## src/rtl/uart_pkg.sv

```systemverilog
// Shared definitions for the UART receive-side buffer: entry width,
// status-byte bit positions and the capture FSM encoding.
package uart_pkg;

  localparam int ENTRY_W = 11;

  localparam int ST_RDY  = 0;
  localparam int ST_PERR = 2;
  localparam int ST_FERR = 3;
  localparam int ST_OVF  = 4;
  localparam int ST_DROP = 5;
  localparam int ST_FULL = 6;

  typedef enum logic [0:0] {
    IDLE  = 1'b0,
    CLEAR = 1'b1
  } cap_state_e;

endpackage

```

## src/rtl/sync_fifo.sv

```systemverilog
// Generic synchronous FIFO with a show-ahead head output. Storage is not
// reset; only the pointers and the occupancy count are.
module sync_fifo #(
  parameter int WIDTH = 11,
  parameter int DEPTH = 16,
  parameter int AW    = 4
) (
  input  logic             clk,
  input  logic             rst,
  input  logic             wr_en,
  input  logic [WIDTH-1:0] wr_data,
  input  logic             rd_en,
  output logic [WIDTH-1:0] rd_data,
  output logic             empty,
  output logic             full,
  output logic [AW:0]      count
);

  logic [WIDTH-1:0] mem_q [DEPTH];
  logic [AW-1:0]    wr_ptr_q, wr_ptr_d;
  logic [AW-1:0]    rd_ptr_q, rd_ptr_d;
  logic [AW:0]      count_q, count_d;
  logic             wr_eff, rd_eff;

  assign empty  = (count_q == '0);
  assign full   = (count_q == (AW+1)'(DEPTH));
  // A read on a full FIFO frees the slot the simultaneous write lands in.
  assign rd_eff = rd_en && !empty;
  assign wr_eff = wr_en && (!full || rd_eff);

  always_comb begin
    wr_ptr_d = wr_ptr_q;
    rd_ptr_d = rd_ptr_q;
    count_d  = count_q;
    if (wr_eff) wr_ptr_d = wr_ptr_q + AW'(1);
    if (rd_eff) rd_ptr_d = rd_ptr_q + AW'(1);
    case ({wr_eff, rd_eff})
      2'b10:   count_d = count_q + (AW+1)'(1);
      2'b01:   count_d = count_q - (AW+1)'(1);
      default: count_d = count_q;
    endcase
  end

  always_ff @(posedge clk) begin
    if (rst) begin
      wr_ptr_q <= '0;
      rd_ptr_q <= '0;
      count_q  <= '0;
    end else begin
      wr_ptr_q <= wr_ptr_d;
      rd_ptr_q <= rd_ptr_d;
      count_q  <= count_d;
    end
  end

  always_ff @(posedge clk) begin
    if (wr_eff) mem_q[wr_ptr_q] <= wr_data;
  end

  assign rd_data = mem_q[rd_ptr_q];
  assign count   = count_q;

endmodule

```

## src/rtl/rx_buffer.sv

```systemverilog
// Receive buffer behind the UART engine: captures one entry per RXRDY
// assertion, pulses clr back to the engine, and exposes a show-ahead read port.
module rx_buffer
  import uart_pkg::*;
#(
  parameter int DEPTH = 16,
  parameter int AW    = 4
) (
  input  logic          clk,
  input  logic          rst,
  input  logic          rxrdy_in,
  input  logic [7:0]    data_in,
  input  logic          perr_in,
  input  logic          ferr_in,
  input  logic          ovf_in,
  output logic          clr_out,
  input  logic          rd,
  input  logic          drop_clr,
  output logic [7:0]    rd_data,
  output logic [7:0]    rd_status,
  output logic          empty,
  output logic          full,
  output logic [AW:0]   count
);

  cap_state_e           state_q;
  logic                 clr_q;
  logic                 drop_q, drop_d;
  logic                 capture, wr_ok;
  logic [ENTRY_W-1:0]   head;

  assign capture = (state_q == IDLE) && rxrdy_in;
  assign wr_ok   = capture && (!full || rd);

  always_ff @(posedge clk) begin
    if (rst) begin
      state_q <= IDLE;
      clr_q   <= 1'b0;
    end else begin
      case (state_q)
        IDLE: if (rxrdy_in) begin
          state_q <= CLEAR;
          clr_q   <= 1'b1;
        end
        CLEAR: if (!rxrdy_in) begin
          state_q <= IDLE;
          clr_q   <= 1'b0;
        end
        default: begin
          state_q <= IDLE;
          clr_q   <= 1'b0;
        end
      endcase
    end
  end

  // A discard in the same cycle as drop_clr keeps the flag set.
  always_comb begin
    drop_d = drop_q;
    if (drop_clr) drop_d = 1'b0;
    if (capture && !wr_ok) drop_d = 1'b1;
  end

  always_ff @(posedge clk) begin
    if (rst) drop_q <= 1'b0;
    else     drop_q <= drop_d;
  end

  sync_fifo #(
    .WIDTH (ENTRY_W),
    .DEPTH (DEPTH),
    .AW    (AW)
  ) u_fifo (
    .clk     (clk),
    .rst     (rst),
    .wr_en   (wr_ok),
    .wr_data ({ovf_in, ferr_in, perr_in, data_in}),
    .rd_en   (rd),
    .rd_data (head),
    .empty   (empty),
    .full    (full),
    .count   (count)
  );

  // Head flags are masked while empty so stale memory never shows in status.
  always_comb begin
    rd_status           = 8'h00;
    rd_status[ST_RDY]   = ~empty;
    rd_status[ST_PERR]  = ~empty & head[8];
    rd_status[ST_FERR]  = ~empty & head[9];
    rd_status[ST_OVF]   = ~empty & head[10];
    rd_status[ST_DROP]  = drop_q;
    rd_status[ST_FULL]  = full;
  end

  assign rd_data = head[7:0];
  assign clr_out = clr_q;

endmodule
```

## config.mk

```make
export PLATFORM = asap7
export DESIGN_NAME = rx_buffer
export DESIGN_NICKNAME = d
export VERILOG_FILES = /design/src/rtl/uart_pkg.sv /design/src/rtl/sync_fifo.sv /design/src/rtl/rx_buffer.sv
export SDC_FILE = /design/constraint.sdc
export NUM_CORES = 1
export LEC_CHECK = 0
export ABC_AREA = 1
export ABC_CLOCK_PERIOD_IN_PS = 267
export BUFFER_PORTS_ARGS = -buffer_cell BUFx4_ASAP7_75t_R
export CORE_ASPECT_RATIO = 0.7
export CORE_UTILIZATION = 55
export CORNER = BC
export DETAILED_ROUTE_END_ITERATION = 8
export GPL_ROUTABILITY_DRIVEN = 0
export PLACE_DENSITY = 0.74
export SYNTH_ARGS = -nofsm -noshare
export SYNTH_HDL_FRONTEND = slang
export SYNTH_SLANG_ARGS = --single-unit
```

## constraint.sdc

```tcl
# times in ps, capacitances in fF
create_clock -name clk -period 267 [get_ports clk]
set_input_delay 13.35 -clock clk [delete_from_list [all_inputs] [get_ports clk]]
set_output_delay 13.35 -clock clk [all_outputs]
set_load 5 [all_outputs]
```

==> metrics.cfg, run 1 <==
[outcome]
status = finished with violations
violations = negative setup slack

[global_route]
first_global_vias = 7932
grt_max_degree = 45
overflow = 0
grtUsageTotal_pct = 10.94
grt_first_pass_wirelength_um = 4300

[sta]
finalSetupViolCount = 9
drv_slew = 0
max_slew_margin_pct = 64.34
timing.final.crit_period_ps = 272.0
tightest_slew_ps = 114.1
rsz0062_at_grt = true
finalSetupTns_ps = -22.63
post-route-worst-setup-slack_ps = -5.025
fmax_mhz = 3676
hold_violations = 0
hold_slack_ps = 2.444
period_share_pct = 101.9
skew_ps = 5.162

[worst_setup_path]
crit-reg2reg-launch = u_fifo.count[0]
reg2reg_slack_ps = 29
crit_path_max_fanout = 22
reg2reg_depth = 7
startpoint_type = register
crit_cells = 9
endpoint_kind = output port
arrival_ps = 259
r2r-end = u_fifo.mem_q[9][3]
crit_buf_inv = 3
endpoint = rd_data[3]
crit_family = compound AO/OA/AOI/OAI gates
cp_cell_sequence = BUFx6f, BUFx12f, AO21x1, AO21x1, NAND2x1, NAND2x1, AO21x1, NAND2x1, BUFx6f
cpPeakStageDelay_ps = 47
cp.required_ps = 254
worst_path_max_delay_cell = DFFHQNx2
worstSetupPathType = reg2out

[die]
die_height_um = 15.18
start_util_pct = 56.02
dieWidth_um = 20.83
core_um2 = 243.5
rows = 48
io_pins = 40
dieArea_um2 = 316.1

[synthesis]
ys_seq_elements = 196
syn_area_per_cell_um2 = 0.1352
synth_top_area_share_pct = 41.89
ys_seq_area_share_pct = 41.89
synthSimpleGateAreaFrac_pct = 20.16
synthXorXnorAreaFrac_pct = 0.2351
ys_top_cells_by_area = DFFHQNx1 (42%), NAND2x1 (13%), OA21x2 (13%)
synth_compound_area_share_pct = 30.40
yosysUniqueCellTypes = 26
synth_warnings = 1
mappedNetlistArea_um2 = 136.4
synth_fa_ha_area_share_pct = 0.2992
yosys.area.top_type = DFFHQNx1
synthesis.instances = 1009
synth_comb_area_leader = compound AO/OA/AOI/OAI gates

[clock_tree]
clockBufferDepth = 2
clockRootBuffer = BUFx4
cts_max_level = 4
clkLatencyLatePin_ps = 66
clk_pin_slew_worst_paths_ps = 16
clock-sinks = 196
cts_tree = built
numCtsBuffers = 17

[drt]
drt-total-wl_um = 2796
drc = 0
viasPerCell = 7.877
vias = 9058
drt_iter0_markers = 214
firstDrtPassIters = 4
ant_nets = 0
routedWlPerCell_um = 2.431

[worst_hold_path]
min-delay-start = rst
hp-class = in2reg

[cells_and_area]
final_common_cell = NAND2x1
final_area_um2 = 148.0
drive_above_1_share_pct = 31.59
nNetsFinal = 1060
syn2layout_area_growth_pct = 8.474
final_util_pct = 60.77
antennaDiodeCount = 0
final_cell_mix = NAND2x1 (209), DFFHQNx1 (195), AO21x1 (187)

[power_and_ir_drop]
power_density_mw_per_mm2 = 29100
finalPower_mw = 4.307
leakage_nw = 101.9
ir_worst_vdd_mv = 7.908

[placement]
numPortBuffers = 37
dp_hpwl_um = 1630
placed_cell_area_um2 = 136.6

[flow_run]
maxCapViolations = 0

==> sequential cells by signal (all words and copies together), names as in the netlist, named ones only <==
register,count
u_fifo.rd_ptr_q,4
u_fifo.wr_ptr_q,4
u_fifo.count,5
clr_out,1
drop_q,1
state_q,1
u_fifo.mem_q,176
==> per-stage QoR <==
stage / std cells / worst slack [ps]
after floorplan: 1010 / 11.26
after global placement: 1074 / 29.30
after detailed placement: 1074 / 26.37
after CTS: 1149 / -3.408
after global routing: 1150 / -12.24
final: 1150 / -5.025
==> cell usage after synthesis (all sizes together) <==
cell	instances
INV	26
BUF	87
AND2	12
OAI21	31
XOR2	2
NOR2	15
TIELO	1
OAI22	2
NAND3	19
AO21	187
AND4	1
NOR3	4
AND3	11
DFFHQN	196
OA211	1
OA21	169
NAND2	210
AOI21	33
FA	2
==> worst register-to-register path: stages (launching register included) <==
cell      delay (ps)
DFFHQNx1          45
NAND2x1           23
NOR3x2            18
AOI21x1           17
BUFx6f            34
NAND3x2           45
NAND2x1           27
OA21x2            18
==> timing repair <==
item                                   4_1_cts  5_1_grt
setup endpoints to repair                   11       11
resized for setup                           28        9
cloned                                       7        1
hold buffers                                34        0
endpoints found under the hold margin      193        0
pin swaps                                    4       10
setup buffers                                3        0
==> cells by family after synthesis <==
| group | Yosys count |
|---|---|
| AOI/OAI and AO/OA | 423 |
| xor gates and xnor gates | 2 |
| adders and majority gates | 2 |
| buffers and inverters | 113 |
| DFF | 196 |
| other | 1 |
| and+or+nand+nor | 272 |
==> layout make-up <==
cell class / instances / area [µm²]
clock inverter: 6 / 0.7290
tap: 96 / 2.799
sequential: 196 / 57.17
fill: 1245 / 95.54
tie: 2 / 0.08748
timing repair buffer: 100 / 10.37
clock buffer: 25 / 5.890
inverter: 26 / 1.239
multi-input combinational: 699 / 69.72
==> how the worst min path moves through the flow <==
stage                      end  slack (ps)  cells past startpoint
5_1_grt        u_fifo.count[2]           2                      5
4_1_cts        u_fifo.count[2]           1                      5
6_report       u_fifo.count[2]           2                      5
2_1_floorplan          state_q          16                      1
3_3_place_gp   u_fifo.count[1]          32                      2
3_5_place_dp   u_fifo.count[1]          32                      2
==> where the power goes <==
part	switching [mW]	internal [mW]
registers	0.108	1.36
logic	0.919	0.844
clock network	0.429	0.646
==> layer usage <==
metal	GRT usage, %	wire length (µm)
M5	2.333	57
M4	3.035	313
M7	0	0
M6	0	0
M2	28.14	1175
M3	19.93	1249
Power figures use the tool's default switching activity.
==> inputs of run 2 (changes only) <==
Settings changed: BUFFER_PORTS_ARGS -buffer_cell BUFx4_ASAP7_75t_R to -buffer_cell BUFx2_ASAP7_75t_R.
==> run 2 against run 1 <==
Net effect:
- setup slack worse by 1.9 ps
- critical path depth unchanged
- utilization down 0.11 points
- critical path type unchanged
- global-route usage down 0.31 points
- clock-buffer cell count down 1
- final cell count up 1.2%
- worst hold slack better by 0.54 ps
- clock skew down 0.67 ps
- sequential share of layout area up 0.072 points
- sequential power about the same
- non-clock buffer count up 14
- total power down 4.3%
- the run still ends with negative setup slack unresolved
==> metrics.cfg, run 2 (synthesis results as in run 1) <==
[worst_setup_path]
endpoint_kind = output port
arrival_ps = 261
cpPeakStageDelay_ps = 55
crit_cells = 9
worstSetupPathType = reg2out
crit_family = flip-flops
worst_path_max_delay_cell = DFFHQNx2
r2r-end = u_fifo.mem_q[5][6]
startpoint_type = register
crit_buf_inv = 3
cp_cell_sequence = BUFx6f, BUFx12f, AO21x1, AO21x1, NAND2x1, NAND2x1, AO21x1, NAND2x1, BUFx3
crit-reg2reg-launch = u_fifo.count[0]
reg2reg_slack_ps = 28
cp.required_ps = 254
reg2reg_depth = 8
endpoint = rd_data[7]
crit_path_max_fanout = 5

[cells_and_area]
final_util_pct = 60.66
antennaDiodeCount = 0
drive_above_1_share_pct = 32.58
largest_register_ffs = 176
nNetsFinal = 1074
largest-register = u_fifo.mem_q
fillers = 1231
fin_cells = 1164
final_cell_mix = NAND2x1 (209), DFFHQNx1 (195), AO21x1 (187)
syn2layout_area_growth_pct = 8.271
final_common_cell = NAND2x1

[clock_tree]
clock-sinks = 196
clkLatencyLatePin_ps = 65
clockRootBuffer = BUFx4
cts_tree = built
clockBufferDepth = 2
cts_max_level = 4
numCtsBuffers = 17
clk_pin_slew_worst_paths_ps = 14

[global_route]
grt_first_pass_wirelength_um = 4182
first_global_vias = 7890
overflow = 0
grtUsageTotal_pct = 10.63
grt_max_degree = 45

[drt]
viasPerCell = 7.792
firstDrtPassIters = 4
vias = 9070
ant_nets = 0
wirelength_m2_um = 1174
drt_iter0_markers = 167
route.m3.wl_um = 1307
routedWlPerCell_um = 2.436
drt-total-wl_um = 2836
m4_length_um = 301
drc = 0
highest_layer = M5

[die]
dieArea_um2 = 316.1
start_util_pct = 56.02
rows = 48
core_um2 = 243.5
dieWidth_um = 20.83
die_height_um = 15.18
io_pins = 40

[power_and_ir_drop]
leakage_nw = 102.9
power_density_mw_per_mm2 = 27900
ir_worst_vdd_mv = 8.222

[sta]
rsz0062_at_grt = true
skew_ps = 4.487
tightest_slew_ps = 119.3
hold_slack_ps = 2.981
hold_violations = 0
fmax_mhz = 3650
timing.final.crit_period_ps = 274.0
max_slew_margin_pct = 62.72
post-route-worst-setup-slack_ps = -6.960
period_share_pct = 102.6
finalSetupViolCount = 7
drv_slew = 0

[placement]
dp_hpwl_um = 1612
post-place-ws_ps = 26.47
dp.cells = 1083
numPortBuffers = 37

[outcome]
violations = negative setup slack
status = finished with violations

[flow_run]
maxCapViolations = 0

[worst_hold_path]
hp-class = in2reg

run 2: final cells by class:
class	instances	area, µm²	share of cell area, %
clock buffer	24	4.768	3.227
clock inverter	7	0.9040	0.6119
inverter	26	1.196	0.8093
multi-input combinational	699	69.72	47.20
sequential	196	57.17	38.70
tap	96	2.799	1.895
tie	2	0.08748	0.05922
timing repair buffer	114	11.08	7.501
run 2: what timing repair did:
item	CTS	global route
hold buffers	37	0
cloned	0	8
setup buffers	1	4
endpoints found under the setup margin	10	11
gates resized for setup	4	33
pin swaps	0	17
endpoints found under the hold margin	189	0
run 2: worst min path at each step:
stage                     startpoint              end  slack [ps]  depth (start not counted)
after floorplan             rxrdy_in          state_q          16                          1
after global placement      rxrdy_in          state_q          31                          2
after detailed placement    rxrdy_in          state_q          32                          2
after CTS                        rst  u_fifo.count[2]           1                          5
after global routing             rst  u_fifo.count[2]           2                          5
final                            rst  u_fifo.count[2]           3                          5
run 2: power by group:
part           switching (mW)  internal [mW]  total [mW]
Sequential              0.113           1.36        1.47
Clock                   0.429          0.517       0.945
Combinational           0.906          0.797        1.70
run 2: through the flow:
stage | total power [mW] | setup TNS, ps | cell area, µm²
global placement | 3.035 | 0 | 136.8
finish | 4.121 | -24.66 | 147.7
CTS | 3.984 | -36.24 | 145.4
detailed placement | 3.042 | 0 | 136.8
floorplan | 2.819 | 0 | 136.5
global route | 4.230 | -101.4 | 147.7
run 2: worst register-to-register path, stage by stage, from the launching register on:
cell and delay [ps]:
DFFHQNx1 45, NAND2x1 24, NOR3x2 18, AOI21x1 26
BUFx6f 32, NAND3x1 16, BUFx6f 19, NAND2x1 32
OA21x2 17
run 2: routing by layer:
layer | vias to the layer above | global-route usage [%]
M7 | - | 0
M6 | 0 | 0
M5 | 0 | 2.346
M4 | 66 | 2.418
M3 | 549 | 20.61
M2 | 4994 | 26.33
M1 | 3461 | -
==> inputs of run 3 (changes only) <==
==> constraint.sdc (replaced) <==
# times in ps, capacitances in fF
create_clock -name clk -period 267 [get_ports clk]
set_input_delay 26.7 -clock clk [delete_from_list [all_inputs] [get_ports clk]]
set_output_delay 26.7 -clock clk [all_outputs]
set_load 5 [all_outputs]
==> run 3 against run 2 <==
Net effect:
- the flow still finishes with violations (negative setup slack)
- sequential power is essentially flat
- clock skew grew 0.68 ps
- first-iteration DRC count shrank 0.60%
- global-route usage grew 0.61 points
- non-clock buffer count shrank 14
- worst hold slack gained 2.3 ps
- register-to-register slack lost 6 ps
- final cell count shrank 1.1%
- design area shrank 0.70%
- sequential share of layout area grew 0.27 points
- via count grew 0.62%
- critical path type unchanged
- largest power group unchanged
==> metrics.cfg, run 3 (synthesis results as in run 1) <==
[worst_setup_path]
endpoint_kind = output port
reg2reg_slack_ps = 22
cp_cell_sequence = BUFx6f, BUFx12f, BUFx12f, AO21x1, AO21x1, AND2x2, AOI21x1, NAND2x1, NAND2x1, BUFx3
reg2reg_depth = 9
cp.required_ps = 240
crit_path_max_fanout = 7
cpPeakStageDelay_ps = 51
startpoint_type = register
arrival_ps = 262
worstSetupPathType = reg2out
worst_path_max_delay_cell = DFFHQNx2

[placement]
placed_cell_area_um2 = 137.1
numPortBuffers = 37
dp_hpwl_um = 1620
dp.cells = 1085

[power_and_ir_drop]
power_density_mw_per_mm2 = 28120
leakage_nw = 102.4
ir_worst_vdd_mv = 7.269

[die]
rows = 48
start_util_pct = 56.02
die_height_um = 15.18
core_um2 = 243.5
dieArea_um2 = 316.1
dieWidth_um = 20.83
io_pins = 40

[cells_and_area]
final_util_pct = 60.23
regArea_um2 = 57.17
final_common_cell = NAND2x1
multi_input_area_um2 = 69.72
fin_cells = 1151
antennaDiodeCount = 0
nNetsFinal = 1060
final_area_um2 = 146.7
fillers = 1257
drive_above_1_share_pct = 31.75
syn2layout_area_growth_pct = 7.512
largest_register_ffs = 176
largest-register = u_fifo.mem_q
final_cell_mix = NAND2x1 (209), DFFHQNx1 (195), AO21x1 (187)

[sta]
timing.final.crit_period_ps = 288.8
skew_ps = 5.164
drv_slew = 0
post-route-worst-setup-slack_ps = -21.79
tightest_slew_ps = 125.0
fmax_mhz = 3463
rsz0062_at_grt = true
max_slew_margin_pct = 60.95
finalSetupViolCount = 11
period_share_pct = 108.2
hold_violations = 0

[clock_tree]
clockRootBuffer = BUFx4
clockBufferDepth = 2
clk_pin_slew_worst_paths_ps = 16
clkLatencyLatePin_ps = 66
numCtsBuffers = 17
cts_max_level = 4
cts_tree = built
clock-sinks = 196

[outcome]
violations = negative setup slack
status = finished with violations

[drt]
route.m3.wl_um = 1314
routedWlPerCell_um = 2.480
vias = 9126
viasPerCell = 7.929
drc = 0
ant_nets = 0
drt-total-wl_um = 2854
wirelength_m2_um = 1171
firstDrtPassIters = 4
m4_length_um = 309
drt_iter0_markers = 166

[global_route]
overflow = 0
first_global_vias = 8154
grtUsageTotal_pct = 11.24
grt_first_pass_wirelength_um = 4404
grt_max_degree = 45

[worst_hold_path]
min_path_cells = 3
hp-class = in2reg

[flow_run]
maxCapViolations = 0

## run 3: changes by cell type in the layout (fill, tap and decap cells not counted), sizes merged
| cell | change |
|---|---|
| BUF | -13 |
## run 3: per-stage QoR
stage               power (mW)  hold slack, ps  TNS, ps  setup WS, ps
floorplan                2.819           28.85        0         11.26
global placement         3.046           34.32        0         29.68
detailed placement       3.055           34.44        0         23.25
CTS                      4.119           4.823   -153.9        -18.91
global route             4.230           3.932   -276.9        -31.49
finish                   4.124           5.275   -177.0        -21.79
## run 3: worst paths after layout
kind,end,start
hold reg to reg,u_fifo.mem_q[15][5],u_fifo.mem_q[15][5]
hold / removal,u_fifo.mem_q[8][0],data_in[0]
setup reg to reg,u_fifo.mem_q[15][5],u_fifo.count[3]
setup / recovery,rd_data[3],register
## run 3: area by class of cell
| type | instances | share of cell area (%) |
|---|---|---|
| repair buffers | 100 | 6.838 |
| well taps | 96 | 1.908 |
| flip-flops and latches | 196 | 38.97 |
| clock buffers | 25 | 3.280 |
| clock inverters | 7 | 0.5964 |
| multi-input cells | 699 | 47.53 |
| inverters | 26 | 0.8150 |
| tie cells | 2 | 0.05964 |
## run 3: timing repair
item                                    4_1_cts  5_1_grt
gates cloned                                  8        1
endpoints found under the hold margin       187        0
setup buffers                                 5        1
hold buffers                                 20        0
endpoints found under the setup margin       11       11
resized for setup                            27        6
pin swaps                                     8        7
## run 3: worst max-delay path: cells and delay by family (launching register included)
kind                   cells  cell delay [ps]
AO/OA/AOI/OAI              3               38
flip-flops                 1               51
buffers and inverters      4               67
AND/OR/NAND/NOR            3               34
## run 3: report_power, final
part	total [mW]	switching [mW]	internal [mW]	leakage (nW)
clock network	0.944	0.432	0.513	5.03
registers	1.47	0.114	1.36	26.0
logic	1.71	0.909	0.797	71.4
total	4.12	1.46	2.67	102
## run 3: metal layers
metal  GRT usage, %  vias up  part of all wire [%]
M1                -     3435                     -
M2            27.90     5108                    41
M3            21.83      530                    46
M4            2.591       51                    11
M5            2.386        2                   2.1
M6                0        0                     0
M7                0        -                     0
